This run uses the ASAP7 PDK with modified .lib files. The gates' delay, capacitance and power values were changed, so the results differ from those of the original ASAP7. The other PDK files (.lef, .gds, wire RC) are unchanged.

### src/rtl/instr_fetch_unit.sv
// Fetch stage: holds the PC, fetches over a req/ack handshake, latches the instruction
// and forms the next PC from pc+4 or the datapath branch/jump target.
module instr_fetch_unit #(
    parameter int              XLEN     = 32,
    parameter logic [XLEN-1:0] RESET_PC = '0
) (
    input  logic            clk,
    input  logic            rst_n,
    output logic            imem_req,
    output logic [XLEN-1:0] imem_addr,
    input  logic            imem_ack,
    input  logic [XLEN-1:0] imem_rdata,
    input  logic            PCScr,
    input  logic [XLEN-1:0] pc_target,
    input  logic            stall,
    output logic [XLEN-1:0] instr,
    output logic            instr_valid,
    output logic [6:0]      opcode,
    output logic [2:0]      funct3,
    output logic [6:0]      funct7,
    output logic [XLEN-1:0] pc,
    output logic [XLEN-1:0] pc_plus4,
    output logic            misalign_err
);

    typedef enum logic [1:0] {IDLE, REQ, VALID, HALT} state_t;

    localparam logic [XLEN-1:0] NOP = XLEN'(32'h0000_0013);

    state_t state, state_nxt;
    logic   idle_done;
    logic   commit;
    logic   misalign;

    assign commit    = (state == VALID) && !stall;
    assign misalign  = PCScr && (pc_target[1:0] != 2'b00);
    assign pc_plus4  = pc + XLEN'(4);
    assign imem_addr = pc;
    assign opcode    = instr[6:0];
    assign funct3    = instr[14:12];
    assign funct7    = instr[31:25];

    always_ff @(posedge clk) begin
        if (!rst_n) state <= IDLE;
        else        state <= state_nxt;
    end

    // IDLE is held for one full cycle after reset is released before the first request
    always_comb begin
        state_nxt = state;
        case (state)
            IDLE:    if (idle_done) state_nxt = REQ;
            REQ:     if (imem_ack)  state_nxt = VALID;
            VALID:   if (commit)    state_nxt = misalign ? HALT : REQ;
            HALT:    state_nxt = HALT;
            default: state_nxt = IDLE;
        endcase
    end

    always_comb begin
        imem_req    = (state == REQ);
        instr_valid = (state == VALID);
    end

    always_ff @(posedge clk) begin
        if (!rst_n) begin
            pc           <= RESET_PC;
            instr        <= NOP;
            misalign_err <= 1'b0;
            idle_done    <= 1'b0;
        end else begin
            idle_done <= (state == IDLE);
            if (state == REQ && imem_ack)
                instr <= imem_rdata;
            // PC is left alone on a misaligned target so the faulting PC stays visible
            if (commit) begin
                if (!PCScr)        pc           <= pc_plus4;
                else if (!misalign) pc          <= pc_target;
                else               misalign_err <= 1'b1;
            end
        end
    end

endmodule

### config.mk
export PLATFORM = asap7
export DESIGN_NAME = instr_fetch_unit
export DESIGN_NICKNAME = d
export VERILOG_FILES = /design/src/rtl/instr_fetch_unit.sv
export SDC_FILE = /design/constraint.sdc
export NUM_CORES = 1
export LEC_CHECK = 0
export BC_NLDM_LIB_FILES = /design/modified/asap7sc7p5t_AO_RVT_FF_nldm_211120.lib /design/modified/asap7sc7p5t_INVBUF_RVT_FF_nldm_220122.lib /design/modified/asap7sc7p5t_OA_RVT_FF_nldm_211120.lib /design/modified/asap7sc7p5t_SIMPLE_RVT_FF_nldm_211120.lib /design/modified/asap7sc7p5t_SEQ_RVT_FF_nldm_220123.lib
export BUFFER_PORTS_ARGS = -buffer_cell BUFx2_ASAP7_75t_R
export CORE_MARGIN = 1.2
export CORE_UTILIZATION = 40
export CORNER = BC
export DETAILED_ROUTE_END_ITERATION = 8
export PLACE_DENSITY = 0.75
export SETUP_SLACK_MARGIN = 50.0
export SYNTH_ARGS = -nofsm -noshare
export SYNTH_HDL_FRONTEND = slang
export SYNTH_SLANG_ARGS = --single-unit
### constraint.sdc
# times in ps, capacitances in fF
create_clock -name clk -period 216 [get_ports clk]
set_clock_uncertainty 15 [all_clocks]
set_input_delay 21.6 -clock clk [delete_from_list [all_inputs] [get_ports clk]]
set_output_delay 21.6 -clock clk [all_outputs]
set_load 0.5 [all_outputs]
### asap7_excerpts/config.mk
# From asap7/config.mk (excerpt)
# A value set with ?= is a default, which the design's own settings replace.
export DONT_USE_CELLS          = *x1p*_ASAP7* *xp*_ASAP7*
export DONT_USE_CELLS          += SDF* ICG*
export IO_PLACER_H             ?= M4
export IO_PLACER_V             ?= M5
export MIN_ROUTING_LAYER       ?= M2
export MIN_CLK_ROUTING_LAYER   ?= M4
export MAX_ROUTING_LAYER       ?= M7
### asap7_excerpts/tech.lef
# From asap7/lef/asap7_tech_1x_201209.lef (excerpt)
LAYER M2
  TYPE ROUTING ;
  DIRECTION HORIZONTAL ;
  WIDTH 0.018 ;
  PITCH 0.045 0.036 ;
END M2
LAYER M3
  TYPE ROUTING ;
  DIRECTION VERTICAL ;
  PITCH 0.036 ;
  WIDTH 0.018 ;
END M3
LAYER M4
  TYPE ROUTING ;
  DIRECTION HORIZONTAL ;
  PITCH 0.048 ;
  WIDTH 0.024 ;
END M4
LAYER M5
  TYPE ROUTING ;
  DIRECTION VERTICAL ;
  PITCH 0.048 ;
  WIDTH 0.024 ;
END M5
LAYER M6
  TYPE ROUTING ;
  DIRECTION HORIZONTAL ;
  PITCH 0.064 ;
  WIDTH 0.032 ;
END M6
LAYER M7
  TYPE ROUTING ;
  DIRECTION VERTICAL ;
  PITCH 0.064 ;
  WIDTH 0.032 ;
  TYPE ROUTING ;
  DIRECTION VERTICAL ;
END M7
# From asap7/lef/asap7sc7p5t_28_R_1x_220121a.lef (excerpt)
SITE asap7sc7p5t
  CLASS CORE ;
  SIZE 0.054 BY 0.270 ;
END asap7sc7p5t
### asap7_excerpts/setRC.tcl
# From asap7/setRC.tcl (excerpt)
# Resistance in kohm and capacitance in fF, per um of wire. Final timing uses extracted values instead.
set_layer_rc -layer M2 -resistance 4.62311E-02 -capacitance 1.84542E-01
set_layer_rc -layer M3 -resistance 3.63251E-02 -capacitance 1.53955E-01
set_layer_rc -layer M4 -resistance 2.03083E-02 -capacitance 1.89434E-01
set_layer_rc -layer M5 -resistance 1.93005E-02 -capacitance 1.71593E-01
set_layer_rc -layer M6 -resistance 1.18619E-02 -capacitance 1.76146E-01
set_layer_rc -layer M7 -resistance 1.25311E-02 -capacitance 1.47030E-01
set_wire_rc -signal -resistance 3.23151E-02 -capacitance 1.73323E-01
set_wire_rc -clock -resistance 5.13971E-02 -capacitance 1.44549E-01
### asap7_excerpts/modified/cells.lib
/* modified .lib: these are not the original PDK's values */
/* Excerpt of the modified library that the flow read. It holds, for a selection of cell families,
   the type with the most instances after synthesis of run 1. It also covers part of the worst setup
   path after layout of run 1. Some of that path's arcs have their delay table, with only the index
   points near the path's slews and loads. Further tables are examples, with their first few index
   points only. All files have the units and conditions of the first. Other cells, attributes and
   tables are omitted. */
/* /design/modified/asap7sc7p5t_AO_RVT_FF_nldm_211120.lib (modified) */
library (asap7sc7p5t_AO_RVT_FF_nldm_211120) {
  delay_model : table_lookup;
  capacitive_load_unit (1,ff);
  leakage_power_unit : "1pW";
  time_unit : "1ps";
  voltage_unit : "1V";
  input_threshold_pct_fall : 50;
  input_threshold_pct_rise : 50;
  nom_voltage : 0.77;
  output_threshold_pct_fall : 50;
  output_threshold_pct_rise : 50;
  slew_lower_threshold_pct_fall : 10;
  slew_lower_threshold_pct_rise : 10;
  slew_upper_threshold_pct_fall : 90;
  slew_upper_threshold_pct_rise : 90;
  lu_table_template (delay_template_7x7_x1) {
    variable_1 : input_net_transition;
    variable_2 : total_output_net_capacitance;
  }
  power_lut_template (power_template_7x7_x1) {
    variable_1 : input_transition_time;
    variable_2 : total_output_net_capacitance;
  }
  cell (AO21x1_ASAP7_75t_R) {
    area : 0.08748;
    leakage_power () {
      value : 64.7919;
    }
    pin (Y) {
      direction : output;
      function : "(A1 * A2) + (B)";
      max_capacitance : 46.08;
      timing () {
        related_pin : "A1";
        timing_sense : positive_unate;
        timing_type : combinational;
        cell_rise (delay_template_7x7_x1) {
          index_1 ("5, 10");
          index_2 ("0.72, 1.44, 2.88");
          values ( \
            "14.1513, 16.7619, 21.438", \
            "15.159, 17.7738, 22.4436" \
          );
        }
      }
      internal_power () {
        related_pin : "B";
        when : "(!A1 * !A2)";
        rise_power (power_template_7x7_x1) {
          index_1 ("5, 10");
          index_2 ("0.72, 1.44, 2.88");
          values ( \
            "0.10837, 0.113468, 0.117889", \
            "0.103166, 0.107361, 0.111938" \
          );
        }
      }
    }
    pin (A1) {
      direction : input;
      capacitance : 0.564207;
      rise_capacitance : 0.564207;
      fall_capacitance : 0.556553;
    }
    pin (A2) {
      direction : input;
      capacitance : 0.577097;
      rise_capacitance : 0.577097;
      fall_capacitance : 0.576941;
    }
    pin (B) {
      direction : input;
      capacitance : 0.577361;
      rise_capacitance : 0.570404;
      fall_capacitance : 0.577361;
    }
  }
}
/* /design/modified/asap7sc7p5t_INVBUF_RVT_FF_nldm_220122.lib (modified) */
library (asap7sc7p5t_INVBUF_RVT_FF_nldm_211120) {
  lu_table_template (delay_template_7x7_x1) {
    variable_1 : input_net_transition;
    variable_2 : total_output_net_capacitance;
  }
  power_lut_template (power_template_7x7_x1) {
    variable_1 : input_transition_time;
    variable_2 : total_output_net_capacitance;
  }
  cell (BUFx2_ASAP7_75t_R) {
    area : 0.0729;
    leakage_power () {
      value : 52.1872;
    }
    pin (Y) {
      direction : output;
      function : "A";
      max_capacitance : 92.16;
      internal_power () {
        related_pin : "A";
        rise_power (power_template_7x7_x1) {
          index_1 ("5, 10, 20");
          index_2 ("1.44, 2.88, 5.76");
          values ( \
            "0.162221, 0.169624, 0.177481", \
            "0.157365, 0.163812, 0.171292", \
            "0.153243, 0.157746, 0.161753" \
          );
        }
      }
    }
    pin (A) {
      direction : input;
      capacitance : 0.611665;
      rise_capacitance : 0.611665;
      fall_capacitance : 0.611308;
    }
  }
  cell (BUFx6f_ASAP7_75t_R) {
    area : 0.1458;
    pin (Y) {
      direction : output;
      function : "A";
      max_capacitance : 184.32;
      timing () {
        related_pin : "A";
        timing_sense : positive_unate;
        timing_type : combinational;
        cell_fall (delay_template_7x7_x1) {
          index_1 ("20, 40");
          index_2 ("2.88, 5.76, 11.52");
          values ( \
            "17.0982, 18.8081, 21.6268", \
            "21.6889, 23.4936, 26.443" \
          );
        }
      }
    }
    pin (A) {
      direction : input;
      capacitance : 1.41315;
      rise_capacitance : 1.41315;
      fall_capacitance : 1.4094;
    }
  }
  cell (INVx1_ASAP7_75t_R) {
    area : 0.04374;
    leakage_power () {
      value : 17.6127;
    }
    pin (Y) {
      direction : output;
      function : "!A";
      max_capacitance : 46.08;
      timing () {
        related_pin : "A";
        timing_sense : negative_unate;
        timing_type : combinational;
        cell_rise (delay_template_7x7_x1) {
          index_1 ("5, 10");
          index_2 ("0.72, 1.44, 2.88");
          values ( \
            "3.24328, 4.47649, 6.89132", \
            "4.16623, 5.52662, 7.93057" \
          );
        }
      }
    }
    pin (A) {
      direction : input;
      capacitance : 0.820459;
      rise_capacitance : 0.820414;
      fall_capacitance : 0.820459;
    }
  }
}
/* /design/modified/asap7sc7p5t_OA_RVT_FF_nldm_211120.lib (modified) */
library (asap7sc7p5t_OA_RVT_FF_nldm_211120) {
  lu_table_template (delay_template_7x7_x1) {
    variable_1 : input_net_transition;
    variable_2 : total_output_net_capacitance;
  }
  cell (OA211x2_ASAP7_75t_R) {
    area : 0.11664;
    leakage_power () {
      value : 72.5142;
    }
    pin (Y) {
      direction : output;
      function : "(A1 * B * C) + (A2 * B * C)";
      max_capacitance : 92.16;
      timing () {
        related_pin : "A1";
        timing_sense : positive_unate;
        timing_type : combinational;
        cell_rise (delay_template_7x7_x1) {
          index_1 ("5, 10");
          index_2 ("1.44, 2.88, 5.76");
          values ( \
            "20.327, 23.3557, 28.358", \
            "21.8176, 24.7459, 29.7722" \
          );
        }
      }
    }
    pin (A1) {
      direction : input;
      capacitance : 0.627753;
      rise_capacitance : 0.622501;
      fall_capacitance : 0.627753;
    }
    pin (A2) {
      direction : input;
      capacitance : 0.661686;
      rise_capacitance : 0.661278;
      fall_capacitance : 0.661686;
    }
    pin (B) {
      direction : input;
      capacitance : 0.50694;
      rise_capacitance : 0.50694;
      fall_capacitance : 0.499138;
    }
    pin (C) {
      direction : input;
      capacitance : 0.518823;
      rise_capacitance : 0.518823;
      fall_capacitance : 0.509405;
    }
  }
}
/* /design/modified/asap7sc7p5t_SIMPLE_RVT_FF_nldm_211120.lib (modified) */
library (asap7sc7p5t_SIMPLE_RVT_FF_nldm_250407) {
  lu_table_template (delay_template_7x7) {
    variable_1 : input_net_transition;
    variable_2 : total_output_net_capacitance;
  }
  cell (AND2x2_ASAP7_75t_R) {
    area : 0.08748;
    cell_leakage_power : 76.7672;
    leakage_power () {
      value : 76.7672;
    }
    pin (Y) {
      direction : output;
      function : "(A * B)";
      max_capacitance : 92.16;
      timing () {
        related_pin : "A";
        timing_sense : positive_unate;
        timing_type : combinational;
        cell_rise (delay_template_7x7) {
          index_1 ("5, 10");
          index_2 ("1.44, 2.88, 5.76");
          values ( \
            "13.6336, 15.9681, 19.9951", \
            "14.5436, 16.8759, 20.8976" \
          );
        }
      }
    }
    pin (A) {
      direction : input;
      capacitance : 0.492008;
      rise_capacitance : 0.492008;
      fall_capacitance : 0.482185;
    }
    pin (B) {
      direction : input;
      capacitance : 0.502;
      rise_capacitance : 0.501241;
      fall_capacitance : 0.502;
    }
  }
  cell (NAND2x1_ASAP7_75t_R) {
    area : 0.08748;
    cell_leakage_power : 30.6696;
    leakage_power () {
      value : 30.6696;
    }
    pin (Y) {
      direction : output;
      function : "(!A) + (!B)";
      max_capacitance : 46.08;
      timing () {
        related_pin : "A";
        timing_sense : negative_unate;
        timing_type : combinational;
        cell_rise (delay_template_7x7) {
          index_1 ("5, 10");
          index_2 ("0.72, 1.44, 2.88");
          values ( \
            "4.80806, 6.04946, 8.46257", \
            "5.82427, 7.07308, 9.50262" \
          );
        }
      }
    }
    pin (A) {
      direction : input;
      capacitance : 1.3703;
      rise_capacitance : 1.3703;
      fall_capacitance : 1.32754;
    }
    pin (B) {
      direction : input;
      capacitance : 1.3723;
      rise_capacitance : 1.37025;
      fall_capacitance : 1.3723;
    }
  }
  cell (NOR2x1_ASAP7_75t_R) {
    area : 0.08748;
    cell_leakage_power : 17.8904;
    leakage_power () {
      value : 17.8904;
    }
    pin (Y) {
      direction : output;
      function : "(!A * !B)";
      max_capacitance : 46.08;
      timing () {
        related_pin : "A";
        timing_sense : negative_unate;
        timing_type : combinational;
        cell_rise (delay_template_7x7) {
          index_1 ("5, 10");
          index_2 ("0.72, 1.44");
          values ( \
            "4.66781, 5.96741", \
            "5.50625, 6.84733" \
          );
        }
      }
    }
    pin (A) {
      direction : input;
      capacitance : 1.13302;
      rise_capacitance : 1.09486;
      fall_capacitance : 1.13302;
    }
    pin (B) {
      direction : input;
      capacitance : 1.14836;
      rise_capacitance : 1.14836;
      fall_capacitance : 1.14632;
    }
  }
  cell (OR4x1_ASAP7_75t_R) {
    area : 0.10206;
    cell_leakage_power : 37.5596;
    leakage_power () {
      value : 37.5596;
    }
    pin (Y) {
      direction : output;
      function : "(A) + (B) + (C) + (D)";
      max_capacitance : 46.08;
    }
    pin (A) {
      direction : input;
      capacitance : 0.637222;
      rise_capacitance : 0.637222;
      fall_capacitance : 0.635719;
    }
    pin (B) {
      direction : input;
      capacitance : 0.595236;
      rise_capacitance : 0.58408;
      fall_capacitance : 0.595236;
    }
    pin (C) {
      direction : input;
      capacitance : 0.593964;
      rise_capacitance : 0.581676;
      fall_capacitance : 0.593964;
    }
    pin (D) {
      direction : input;
      capacitance : 0.61153;
      rise_capacitance : 0.59817;
      fall_capacitance : 0.61153;
    }
  }
  cell (OR4x2_ASAP7_75t_R) {
    area : 0.11664;
    pin (Y) {
      direction : output;
      function : "(A) + (B) + (C) + (D)";
      max_capacitance : 92.16;
      timing () {
        related_pin : "B";
        timing_sense : positive_unate;
        timing_type : combinational;
        cell_fall (delay_template_7x7) {
          index_1 ("10, 20, 40");
          index_2 ("2.88, 5.76");
          values ( \
            "35.126, 40.5298", \
            "37.2999, 42.7022", \
            "41.8794, 47.2678" \
          );
        }
      }
    }
    pin (A) {
      direction : input;
      capacitance : 0.637244;
      rise_capacitance : 0.637244;
      fall_capacitance : 0.636131;
    }
    pin (B) {
      direction : input;
      capacitance : 0.595551;
      rise_capacitance : 0.584205;
      fall_capacitance : 0.595551;
    }
    pin (C) {
      direction : input;
      capacitance : 0.593333;
      rise_capacitance : 0.581502;
      fall_capacitance : 0.593333;
    }
    pin (D) {
      direction : input;
      capacitance : 0.610824;
      rise_capacitance : 0.597533;
      fall_capacitance : 0.610824;
    }
  }
  cell (OR5x1_ASAP7_75t_R) {
    area : 0.11664;
    pin (Y) {
      direction : output;
      function : "(A) + (B) + (C) + (D) + (E)";
      max_capacitance : 46.08;
      timing () {
        related_pin : "D";
        timing_sense : positive_unate;
        timing_type : combinational;
        cell_fall (delay_template_7x7) {
          index_1 ("5, 10, 20");
          index_2 ("0.72, 1.44, 2.88");
          values ( \
            "31.9459, 35.2159, 40.5276", \
            "32.9073, 36.1792, 41.4773", \
            "34.6102, 37.882, 43.1771" \
          );
        }
      }
    }
    pin (A) {
      direction : input;
      capacitance : 0.55032;
      rise_capacitance : 0.55032;
      fall_capacitance : 0.548473;
    }
    pin (B) {
      direction : input;
      capacitance : 0.506804;
      rise_capacitance : 0.495751;
      fall_capacitance : 0.506804;
    }
    pin (C) {
      direction : input;
      capacitance : 0.50486;
      rise_capacitance : 0.493271;
      fall_capacitance : 0.50486;
    }
    pin (D) {
      direction : input;
      capacitance : 0.505254;
      rise_capacitance : 0.492765;
      fall_capacitance : 0.505254;
    }
    pin (E) {
      direction : input;
      capacitance : 0.5448;
      rise_capacitance : 0.531515;
      fall_capacitance : 0.5448;
    }
  }
  cell (XNOR2x2_ASAP7_75t_R) {
    area : 0.16038;
    cell_leakage_power : 80.2698;
    leakage_power () {
      value : 80.2698;
    }
    pin (Y) {
      direction : output;
      function : "(A * B) + (!A * !B)";
      max_capacitance : 92.16;
      timing () {
        related_pin : "A";
        timing_sense : non_unate;
        timing_type : combinational;
        cell_rise (delay_template_7x7) {
          index_1 ("10, 20");
          index_2 ("1.44, 2.88");
          values ( \
            "21.8907, 24.1635", \
            "23.9129, 26.1828" \
          );
        }
      }
    }
    pin (A) {
      direction : input;
      capacitance : 1.20129;
      rise_capacitance : 1.19417;
      fall_capacitance : 1.20129;
    }
    pin (B) {
      direction : input;
      capacitance : 1.12592;
      rise_capacitance : 1.12592;
      fall_capacitance : 1.01922;
    }
  }
}
/* /design/modified/asap7sc7p5t_SEQ_RVT_FF_nldm_220123.lib (modified) */
library (asap7sc7p5t_SEQ_RVT_FF_nldm_220123) {
  lu_table_template (delay_template_7x7) {
    variable_1 : input_net_transition;
    variable_2 : total_output_net_capacitance;
  }
  power_lut_template (passive_power_template_7x1) {
    variable_1 : input_transition_time;
  }
  cell (DFFHQNx1_ASAP7_75t_R) {
    area : 0.2916;
    leakage_power () {
      value : 91.9258;
    }
    pin (QN) {
      direction : output;
      function : "IQN";
      max_capacitance : 46.08;
      timing () {
        related_pin : "CLK";
        timing_sense : non_unate;
        timing_type : rising_edge;
        cell_fall (delay_template_7x7) {
          index_1 ("5, 10, 20");
          index_2 ("0.72, 1.44, 2.88");
          values ( \
            "24.1657, 26.8418, 31.1741", \
            "25.3095, 27.9878, 32.3212", \
            "27.3457, 30.0248, 34.3537" \
          );
        }
      }
    }
    pin (CLK) {
      direction : input;
      capacitance : 0.464589;
      rise_capacitance : 0.46053;
      fall_capacitance : 0.464589;
      internal_power () {
        when : "(!D * !QN)";
        fall_power (passive_power_template_7x1) {
          index_1 ("5, 10");
          values ( \
            "0.503657, 0.499592" \
          );
        }
      }
    }
    pin (D) {
      direction : input;
      capacitance : 0.553001;
      rise_capacitance : 0.553001;
      fall_capacitance : 0.551138;
    }
    ff (IQN,IQNN) {
      clocked_on : "CLK";
      next_state : "!D";
    }
  }
}
(results with the modified .lib)
Word level (Yosys, flattened, before mapping)
Cells that the tools add are included.
{ "totals": {"reg_bits": 68, "latch_bits": 0, "mem_bits_rw": 0, "rom_bits": 0, "out_inout_bits": 148, "wordCells": 29, "memories": 0} }
{ "classes": {"add_sub_neg": 1, "n_mul": 0, "div": 0, "magnitude_cmp": 0, "n_eq_ne": 7, "shifts": 0, "mux": 7, "n_bitwise": 0, "reduce_logical": 9} }
{ "op_table": {"columns": ["op", "n"], "rows": [
  ["two-way mux 32 bit", 2],
  ["adder 32 x 3 -> 32 bit (second input constant)", 1],
  ["two-way mux 2 bit", 4],
  ["one-hot mux 2 bit (4 select lines)", 1],
  ["AND reduction 3 bit", 2],
  ["equality test 2 bit (second input constant)", 2],
  ["inequality test 2 x 1 -> 1 bit (second input constant)", 2],
  ["inequality test 2 bit (second input constant)", 2],
  ["logical AND 1 bit", 3],
  ["equality test 2 x 1 -> 1 bit (second input constant)", 1],
  ["logical NOT 2 bit", 1],
  ["AND reduction 2 bit", 1],
  ["nonzero test 2 bit", 1],
  ["logical NOT 1 bit", 1]
]} }

Longest topological paths before layout
Gate-level depths: netlist of run 1.
{ "depth": {"ltp_word": 5, "mapped_depth": 8, "mapped_depth_nobuf": 5} }

Worst setup path before layout of run 1
No wires, ideal clock.
{ "synth_path": {"path_kind": "register to output", "from": "reg pc[2] (netlist: imem_addr[2])", "to": "out pc_plus4[18]", "arrival_time_ps": 195.7, "slack_ps": -16.3, "stages_incl_launch_ff": 8, "n_path_buf": 3, "cell_sequence": "DFFHQNx1 > OR3x1 > BUFx6f > OR4x1 > BUFx6f > BUFx2 > OR3x1 > XNOR2x2"} }
{ "synth_between": {"elab_chain_cells": 1} }
{ "synth_rtl": {"columns": ["item", "line", "text"], "rows": [
  ["start, declared", "21", "output logic [XLEN-1:0] pc,"],
  ["start signal, assigned", "77", "if (!PCScr) pc <= pc_plus4;"],
  ["start signal, assigned", "78", "else if (!misalign) pc <= pc_target;"],
  ["adder 32 x 3 -> 32 bit", "37", "assign pc_plus4 = pc + XLEN'(4);"],
  ["end, declared", "22", "output logic [XLEN-1:0] pc_plus4,"]
]} }
Every way passes these cells.

Final worst setup path of run 1
{ "layout_path": {"from": "reg pc[12] (netlist: imem_addr[12])", "to": "out pc_plus4[30]"} }
Same word-level chain as after synthesis.

Use of the excerpt's cells after synthesis of run 1
{ "synth_cells_by_type": {"columns": ["cell_type", "n", "total_area_um2"], "rows": [
  ["BUFx2", 83, 6.051],
  ["INVx1", 72, 3.149],
  ["DFFHQNx1", 68, 19.829],
  ["AO21x1", 60, 5.249],
  ["OA211x2", 38, 4.432],
  ["AND2x2", 19, 1.662],
  ["XNOR2x2", 17, 2.726],
  ["OR4x1", 17, 1.735],
  ["NOR2x1", 15, 1.312],
  ["NAND2x1", 5, 0.437],
  ["OR5x1", 4, 0.467],
  ["BUFx6f", 2, 0.292],
  ["types not in the excerpt (19)", 107, 11.533],
  ["total", 507, 58.874]
]} }

Worst setup path after layout of run 1, arc by arc
With extracted wires. A load is pins plus wire; the timer also models wire resistance, so a delay can differ from the table's value at that load.
{ "layout_launch": {"path_kind": "register to output", "launch_clk_at_ps": 48.7} }
{ "layout_arcs": {"columns": ["cell_type", "pins", "edges", "input_wire_delay_ps", "in_slew_ps", "load_fF", "cell_delay_ps", "out_arrival_ps"], "rows": [
  ["DFFHQNx1", "CLK -> QN", "rise -> fall", 0.0, 16.5, 1.53, 29.5, 78.2],
  ["OR5x1", "D -> Y", "fall -> fall", 0.1, 13.4, 0.92, 34.4, 112.7],
  ["OR4x2", "B -> Y", "fall -> fall", 0.1, 12.7, 4.97, 39.0, 151.8],
  ["BUFx6f", "A -> Y", "fall -> fall", 0.9, 23.8, 10.28, 21.2, 173.9],
  ["OR3x1", "B -> Y", "fall -> fall", 1.6, 15.1, 2.21, 26.9, 202.3],
  ["XNOR2x2", "A -> Y", "fall -> rise", 0.3, 16.8, 0.82, 22.3, 224.9],
  ["BUFx3", "A -> Y", "rise -> rise", 0.1, 7.1, 0.92, 12.1, 237.1]
]} }
{ "layout_path_end": {"arrival_time_ps": 237.2, "required_ps": 179.4, "slack_ps": -57.8} }

(results with the modified .lib)
==> impl_metrics.yaml, run 1 <==
sta:
  hold_viol: 0
  min_period_ps: 274
  rsz0062_at_grt: "true"
  fin_setup_tns_ps: -1236
  slew_headroom: 0.800
  slew_violations: 0
  setup_ws_ps: -57.8
  worstMarginPinSlew_ps: 63.9
  setup_viol: 32
  fmax_ghz: 3.65
  finalCritPeriodShare: 1.27
status:
  status: "complete, but fails checks"
  violations: "negative setup slack"
setup_path:
  worstSetupStartpoint: "imem_addr[12]$_SDFFE_PN0P_"
  critPathArrivalTime_ps: 237
  cp.depth: 6
  required_ps: 179
  cp_num_buf_inv: 2
  r2r_slack_ps: -35
  cpMaxStageDelayCell: "OR4x2"
  crit_family: "simple AND/OR/NAND/NOR gates"
  regToRegStartpoint: "imem_addr[12]$_SDFFE_PN0P_"
  cpPeakStageDelay_ps: 39
  cp_cell_sequence: "OR5x1, OR4x2, BUFx6f, OR3x1, XNOR2x2, BUFx3"
  worstPathMaxFanout: 8
  worst-setup-path-type: "flop to output pin"
  worstReg2RegEnd: "imem_addr[16]$_SDFFE_PN0P_"
  critPathLaunchType: "flop"
  endpoint: "pc_plus4[30]"
  rr_worst_depth: 10
  end_kind: "output pin"
final_layout:
  nNetsFinal: 885
  antenna_cells: 0
  register_area_sq_um: 19.9
  final_core_util: 0.631
  syn2layout_area_growth_pct: 53.4
  fillers: 674
  multi_input_area_sq_um: 30.2
  drive_gt1_frac: 0.650
global_route:
  grt_start_max_net_pins: 30
  grt_overflow: 0
  groute.usage.overall: 0.104
  grt_pass1_vias: 5679
  grt_pass1_wl_um: 2840
synthesis:
  synth_area_leaders: "DFFHQNx1 34%, BUFx2 10%, AO21x1 8.9%, OA211x2 7.5%, INVx1 5.3%"
  synth_area_sq_um: 58.9
  yosys_warnings: 1
  ys_types: 31
  ys_seq_elements: 68
  syn-num-nets: 576
  synth_top_area_frac: 0.337
  seq_area_frac_synth: 0.337
  syn_area_per_cell_sq_um: 0.116
  netlist_instances: 507
  synth_top_area_cell: "DFFHQNx1"
drt:
  antenna_left: 0
  drc: 0
  drt_iter0_markers: 145
  via_count: 6148
  drt_first_pass_iters: 4
  wl_m4_um: 291
  wire_per_inst_um: 2.12
  vias_per_cell: 6.77
  finalWirelength_um: 1920
  m3_length_um: 897
  wl_m2_um: 645
power_and_ir_drop:
  power.internal_mw: 0.587
  irDropWorstVdd_mv: 3.40
  netSwitchingFraction: 0.333
  power.switching_mw: 0.293
  p_clk_frac: 0.302
  p_seq_frac: 0.418
  power_leakage_nw: 45.6
  p_comb_frac: 0.280
  p_per_area_nw_per_um2: 9740
place:
  dpl.hpwl_um: 1280
  place.gp.congestion: 0.567
  port_buffers: 216
die:
  core-area_sq_um: 143
  io_pins: 217
  design.die.area_sq_um: 211
  die_w_um: 14.5
  die_h_um: 14.5
  num_rows: 44
  start_util: 0.412
clocking:
  clk_latency_ps: 49
  cts_buffers: 9
  cts_buffer_depth: 2
  cts_tree: "done"
  path_clk_slew_ps: 17
  clock-sinks: 68
  clockRootBuffer: "BUFx4"
  h-tree-depth: 3
job:
  maxCapViolations: 0
worst_hold_path:
  hp-class: "input port to flop"
  worstHoldStart: "pc_target[2]"
-- cells by family after synthesis --
group,count (synthesis),share of synthesized area
AO/OA/AOI/OAI,157,0.283
XOR/XNOR,20,0.0550
buffers and inverters,157,0.161
flip-flops,68,0.337
AND/OR/NAND/NOR,105,0.164
-- worst min-delay path: cells and delay by family --
family                 cells  cell delay (ps)
AO/OA/AOI/OAI              2               39
buffers and inverters      1               12
-- synth_stat cells, drive strengths merged --
| cell | count |
|---|---|
| AO32 | 12 |
| AND5 | 2 |
| AND2 | 19 |
| OR2 | 6 |
| DFFHQN | 68 |
| AO21 | 61 |
| AO221 | 6 |
| INV | 72 |
| NAND2 | 5 |
| XOR2 | 1 |
| XNOR2 | 19 |
| OR4 | 17 |
| NOR2 | 15 |
| AOI221 | 1 |
| AOI21 | 2 |
| OA22 | 1 |
| OAI21 | 6 |
| AND3 | 17 |
| OR5 | 4 |
| OA31 | 1 |
| OA211 | 38 |
| OA21 | 25 |
| AO22 | 3 |
| AND4 | 3 |
| OR3 | 17 |
| BUF | 85 |
| AOI22 | 1 |
-- power by group through the flow --
| stage | Combinational, mW | Sequential, mW | Clock, mW |
|---|---|---|---|
| CTS | 0.237 | 0.367 | 0.269 |
| detailed placement | 0.190 | 0.379 | 0 |
| floorplan | 0.125 | 0.379 | 0 |
| global placement | 0.188 | 0.379 | 0 |
| finish | 0.247 | 0.367 | 0.266 |
| global route | 0.259 | 0.368 | 0.284 |
-- how the worst min path moves through the flow --
stage	to	slack [ps]	cells past startpoint
2_1_floorplan	imem_addr[0]$_SDFFE_PN0P_	11	1
3_3_place_gp	imem_addr[1]$_SDFFE_PN0P_	12	1
3_5_place_dp	imem_addr[0]$_SDFFE_PN0P_	11	1
4_1_cts	imem_addr[29]$_SDFFE_PN0P_	0.1	5
5_1_grt	imem_addr[4]$_SDFFE_PN0P_	0.5	4
6_report	imem_addr[2]$_SDFFE_PN0P_	3	3
-- flip-flops by register name, summed over array words and instances (netlist names) --
name,flops
misalign_err,1
idle_done,1
imem_addr,32
instr,32
state,2
-- cells in the final DEF, fill, tap and decap left out, types with 9 or more instances in the layout --
cell type	n
AND2x2	14
AND3x1	17
AO21x1	60
AO32x1	12
BUFx2	264
BUFx3	70
BUFx4	9
BUFx6f	46
DFFHQNx1	64
INVx1	61
NOR2x1	11
OA211x2	38
OA21x2	25
OR3x1	13
OR4x1	16
XNOR2x2	17
-- per-layer routing --
metal | GRT usage | vias up | share of wire
M7 | 0 | - | 0
M6 | 0 | 0 | 0
M5 | 0.0369 | 0 | 0.046
M4 | 0.0468 | 99 | 0.15
M3 | 0.202 | 588 | 0.47
M2 | 0.220 | 3149 | 0.34
M1 | - | 2312 | -
-- what timing repair did --
| action | CTS | global route |
|---|---|---|
| hold buffers | 87 | 1 |
| gates cloned | 1 | 2 |
| endpoints found under the hold margin | 57 | 1 |
| setup buffers | 24 | 14 |
| pin swaps | 34 | 26 |
| resized for setup | 75 | 61 |
| endpoints found under the setup margin | 89 | 93 |
-- through the flow --
stage | hold slack, ps | instances | total power, mW | instance area, sq um | worst slack (ps)
2_1_floorplan | 10.8 | 507 | 0.505 | 59.4 | -9.55
3_3_place_gp | 11.7 | 764 | 0.567 | 74.7 | -7.70
3_5_place_dp | 11.5 | 764 | 0.569 | 74.7 | -9.58
4_1_cts | 0.137 | 891 | 0.873 | 87.1 | -56.6
5_1_grt | 0.502 | 908 | 0.912 | 90.3 | -63.9
6_report | 3.10 | 908 | 0.880 | 90.3 | -57.8
-- final cells by class --
type | instances | area share
repair buffers | 383 | 0.362
multi-input cells | 282 | 0.334
flip-flops and latches | 68 | 0.220
inverters | 72 | 0.0378
well taps | 88 | 0.0284
clock buffers | 12 | 0.0145
clock inverters | 3 | 0.00226
Power figures use the tool's default switching activity.
==> run 2, diff against run 1 <==
Settings changed: PLACE_DENSITY 0.75 to 0.72.
Clock period 216 ps to 323 ps, I/O delays scaled along.
(results with the modified .lib)
==> run 2 against run 1 <==
Compared with the run above:
- the flow now finishes without violations
- via count shrank 9.0%
- sequential power shrank 33%
- highest routed layer unchanged
- cell count down 9.7%
- largest cell class is now multi-input combinational cells
- clock-buffer cell count down 1
- final area shrank 12%
==> impl_metrics.yaml, run 2 (synthesis results as in run 1) <==
status:
  status: "finished, final reports clean"
global_route:
  grt_overflow: 0
  globalRoutem3Util: 0.176
  groute.usage.overall: 0.0954
  grt_use_m2: 0.208
  grt_pass1_wl_um: 2610
  m4_usage: 0.0520
  grt_start_max_net_pins: 52
  grt_pass1_vias: 5200
  grt_busiest_layer: "M2"
power_and_ir_drop:
  p_seq_frac: 0.435
  power_leakage_nw: 36.4
  irDropWorstVdd_mv: 2.24
  p_clk_frac: 0.329
  netSwitchingFraction: 0.339
  power.internal_mw: 0.373
  power.switching_mw: 0.192
  p_per_area_nw_per_um2: 7130
  power.total_mw: 0.565
  p_comb_frac: 0.235
drt:
  vias_per_cell: 6.82
  drt_first_pass_iters: 3
  antenna_left: 0
  drc: 0
  drt_iter0_markers: 181
  finalWirelength_um: 1700
  via_count: 5595
  wire_per_inst_um: 2.08
worst_hold_path:
  hp-class: "input port to flop"
sta:
  worstMarginPinSlew_ps: 138
  rsz0062_at_grt: "true"
  setup_viol: 0
  hold_viol: 0
  slew_violations: 0
  fin_setup_tns_ps: 0
  slew_headroom: 0.568
  min_period_ps: 284
  fmax_ghz: 3.52
  hold-worst-slack_ps: 3.44
  finalCritPeriodShare: 0.879
place:
  place.gp.congestion: 0.572
  dpl.cell_count: 730
  port_buffers: 216
  placed_area_sq_um: 71.2
  dpl.hpwl_um: 1220
clocking:
  clock-sinks: 68
  clk_latency_ps: 49
  cts_tree: "done"
  path_clk_slew_ps: 17
  cts_buffer_depth: 2
  clockRootBuffer: "BUFx4"
  cts_buffers: 9
  h-tree-depth: 3
setup_path:
  end_kind: "output pin"
  endpoint: "pc_plus4[30]"
  required_ps: 276
  worstSetupStartpoint: "imem_addr[8]$_SDFFE_PN0P_"
  worstReg2RegEnd: "imem_addr[26]$_SDFFE_PN0P_"
  critPathLaunchType: "flop"
  worstPathMaxFanout: 6
  critPathArrivalTime_ps: 237
  rr_worst_depth: 7
  worst-setup-path-type: "flop to output pin"
  r2r_slack_ps: 95
  regToRegStartpoint: "imem_addr[8]$_SDFFE_PN0P_"
die:
  core-area_sq_um: 143
  design.die.area_sq_um: 211
  num_rows: 44
  start_util: 0.412
  die_h_um: 14.5
  io_pins: 217
  die_w_um: 14.5
final_layout:
  nNetsFinal: 796
  fillers: 723
  antenna_cells: 0
  syn2layout_area_growth_pct: 34.5
  drive_gt1_frac: 0.593
  mostFrequentLayoutCells: "252 x BUFx2, 72 x INVx1, 60 x AO21x1"
  layout_commonest_cell: "BUFx2"
  fin_cells: 820
  final_area_sq_um: 79.2
job:
  maxCapViolations: 0
[run 2: cell types whose count changed in the layout (fill, tap and decap cells not counted), sizes merged]
cell	previous run	this run
BUF	395	305
INV	75	77
[run 2: per-stage QoR]
step	utilization	setup slack (ps)
3_5_place_dp	0.498	51.2
4_1_cts	0.545	36.1
5_1_grt	0.554	31.6
6_report	0.554	39.1
3_3_place_gp	0.498	55.5
2_1_floorplan	-	80.0
[run 2: layout make-up]
class	instances	area, sq um	share of cell area
inverters	72	3.15	0.0398
flip-flops and latches	68	20.0	0.252
clock inverters	5	0.335	0.00423
clock buffers	11	1.27	0.0160
multi-input cells	282	29.7	0.375
repair buffers	294	22.2	0.281
well taps	88	2.57	0.0324
[run 2: worst max-delay path, stage by stage, from the launching register on]
cell and delay (ps):
DFFHQNx1 29, OR4x2 36, OR4x2 42, BUFx6f 19, OR3x1 25, XNOR2x2 22
BUFx3 12
[run 2: what timing repair did]
item | 4_1_cts | 5_1_grt
hold buffers | 37 | 6
endpoints found under the setup margin | 20 | 17
hold endpoints to repair | 37 | 6
gates resized for setup | 23 | 3
setup buffers | 22 | 8
pin swaps | 13 | 8
gates cloned | 1 | 0
[run 2: power groups by stage]
stage / Combinational [mW] / Sequential, mW / Clock (mW)
floorplan: 0.0827 / 0.254 / 0
global placement: 0.119 / 0.255 / 0
detailed placement: 0.120 / 0.255 / 0
CTS: 0.131 / 0.246 / 0.190
global route: 0.141 / 0.247 / 0.200
finish: 0.133 / 0.246 / 0.186
[run 2: routing by layer]
| layer | up-vias | wire, um |
|---|---|---|
| M1 | 2135 | - |
| M2 | 2906 | 632 |
| M3 | 446 | 751 |
| M4 | 108 | 228 |
| M5 | 0 | 91 |
| M6 | 0 | 0 |
| M7 | - | 0 |
[run 2: worst min path at each step]
stage | startpoint | slack [ps] | end | depth (start not counted)
6_report | stall | 3 | state[0]$_SDFFE_PN0P_ | 3
5_1_grt | pc_target[27] | 0.06 | imem_addr[27]$_SDFFE_PN0P_ | 3
4_1_cts | PCScr | 0.2 | misalign_err$_SDFFE_PN0P_ | 4
3_5_place_dp | imem_addr[1]$_SDFFE_PN0P_ | 12 | imem_addr[1]$_SDFFE_PN0P_ | 1
3_3_place_gp | imem_addr[0]$_SDFFE_PN0P_ | 12 | imem_addr[0]$_SDFFE_PN0P_ | 1
2_1_floorplan | imem_addr[0]$_SDFFE_PN0P_ | 11 | imem_addr[0]$_SDFFE_PN0P_ | 1
==> run 3, diff against run 2 <==
Settings changed: PLACE_DENSITY 0.72 to 0.7.
(results with the modified .lib)
==> run 3 against run 2 <==
Compared with the run above:
- final area is 0.59% higher
- clock-buffer cell count is 4 higher
- core utilization is 0.33 points higher
- combinational power hardly changed
- first-iteration DRC count is 30% lower
- total power is 5.3% higher
- hold slack worse by 0.12 ps
- sequential power hardly changed
- sequential share of layout area is 0.15 points lower
- critical path type unchanged
- largest cell class unchanged
==> impl_metrics.yaml, run 3 (synthesis results as in run 1) <==
global_route:
  grt_pass1_vias: 5068
  grt_overflow: 0
  grt_start_max_net_pins: 41
  grt_use_m2: 0.207
  globalRoutem3Util: 0.172
  grt_pass1_wl_um: 2580
  m4_usage: 0.0514
  groute.usage.overall: 0.0943
  grt_busiest_layer: "M2"
setup_path:
  worst-setup-path-type: "flop to output pin"
  critPathArrivalTime_ps: 243
  worstPathMaxFanout: 8
  required_ps: 276
  critPathLaunchType: "flop"
  end_kind: "output pin"
power_and_ir_drop:
  power.total_mw: 0.595
  irDropWorstVdd_mv: 2.59
  power_leakage_nw: 36.9
  p_per_area_nw_per_um2: 7470
die:
  die_w_um: 14.5
  start_util: 0.412
  design.die.area_sq_um: 211
  io_pins: 217
  num_rows: 44
  die_h_um: 14.5
  core-area_sq_um: 143
status:
  status: "finished, final reports clean"
final_layout:
  fin_cells: 815
  layout_commonest_cell: "BUFx2"
  final_area_sq_um: 79.7
  nNetsFinal: 791
  mostFrequentLayoutCells: "245 x BUFx2, 72 x INVx1, 60 x AO21x1"
  syn2layout_area_growth_pct: 35.3
  final_core_util: 0.557
  antenna_cells: 0
  drive_gt1_frac: 0.596
place:
  dp_slack_ps: 48.1
  dpl.hpwl_um: 1220
  place.gp.congestion: 0.533
  dpl.cell_count: 730
  placed_area_sq_um: 71.2
  port_buffers: 216
clocking:
  cts_tree: "done"
  clk_latency_ps: 49
  clockRootBuffer: "BUFx4"
  path_clk_slew_ps: 16
  cts_buffer_depth: 2
  clock-sinks: 68
  h-tree-depth: 3
  cts_buffers: 9
sta:
  setup_viol: 0
  fin_setup_tns_ps: 0
  setup_ws_ps: 32.8
  slew_headroom: 0.621
  fmax_ghz: 3.45
  hold-worst-slack_ps: 3.32
  slew_violations: 0
  hold_viol: 0
  finalCritPeriodShare: 0.899
  rsz0062_at_grt: "true"
  worstMarginPinSlew_ps: 121
  min_period_ps: 290
drt:
  antenna_left: 0
  finalWirelength_um: 1710
  m3_length_um: 749
  wl_m2_um: 632
  vias_per_cell: 6.86
  drt_first_pass_iters: 4
  wire_per_inst_um: 2.10
  wl_m4_um: 247
  drc: 0
  drt_iter0_markers: 126
  via_count: 5593
worst_hold_path:
  hp-class: "input port to flop"
job:
  maxCapViolations: 0
[run 3: worst max-delay path, cell delays in order (launching register included)]
cell,delay (ps)
DFFHQNx1,30
OR4x2,37
OR4x2,44
OR3x2,35
NOR2x1,9
XNOR2x2,25
BUFx3,13
[run 3: metal layers]
layer  up-vias  part of all wire
M1        2126                 -
M2        2867              0.37
M6           0                 0
M5           0             0.046
M7           -                 0
M3         501              0.44
M4          99              0.14
[run 3: power breakdown]
part           internal, mW  leakage [nW]  total (mW)  switching [mW]
clock network         0.109          1.00       0.217           0.108
registers             0.238          6.99       0.246         0.00838
logic                0.0639          28.9       0.132          0.0680
[run 3: layout make-up]
type	instances	area, sq um
clock inverter	1	0.0583
multi-input combinational	282	29.9
tap	88	2.57
fill	720	63.4
timing repair buffer	289	22.0
clock buffer	15	1.97
inverter	72	3.15
sequential	68	20.0
[run 3: what timing repair did]
action,CTS,global route
gates cloned,1,0
endpoints found under the setup margin,20,16
resized for setup,30,6
setup buffers,23,7
hold buffers,31,7
pin swaps,10,14
endpoints found under the hold margin,31,7
[run 3: path summary, 6_finish.rpt]
| check | endpoint | slack [ps] | start | cells past startpoint |
|---|---|---|---|---|
| hold reg to reg | imem_addr[0]$_SDFFE_PN0P_ | 12 | imem_addr[0]$_SDFFE_PN0P_ | 1 |
| setup / recovery | pc_plus4[26] | 33 | imem_addr[8]$_SDFFE_PN0P_ | 6 |
| hold / removal | instr[1]$_SDFFE_PN1P_ | 3 | imem_rdata[1] | 3 |
| setup reg to reg | imem_addr[16]$_SDFFE_PN0P_ | 91 | imem_addr[8]$_SDFFE_PN0P_ | 8 |
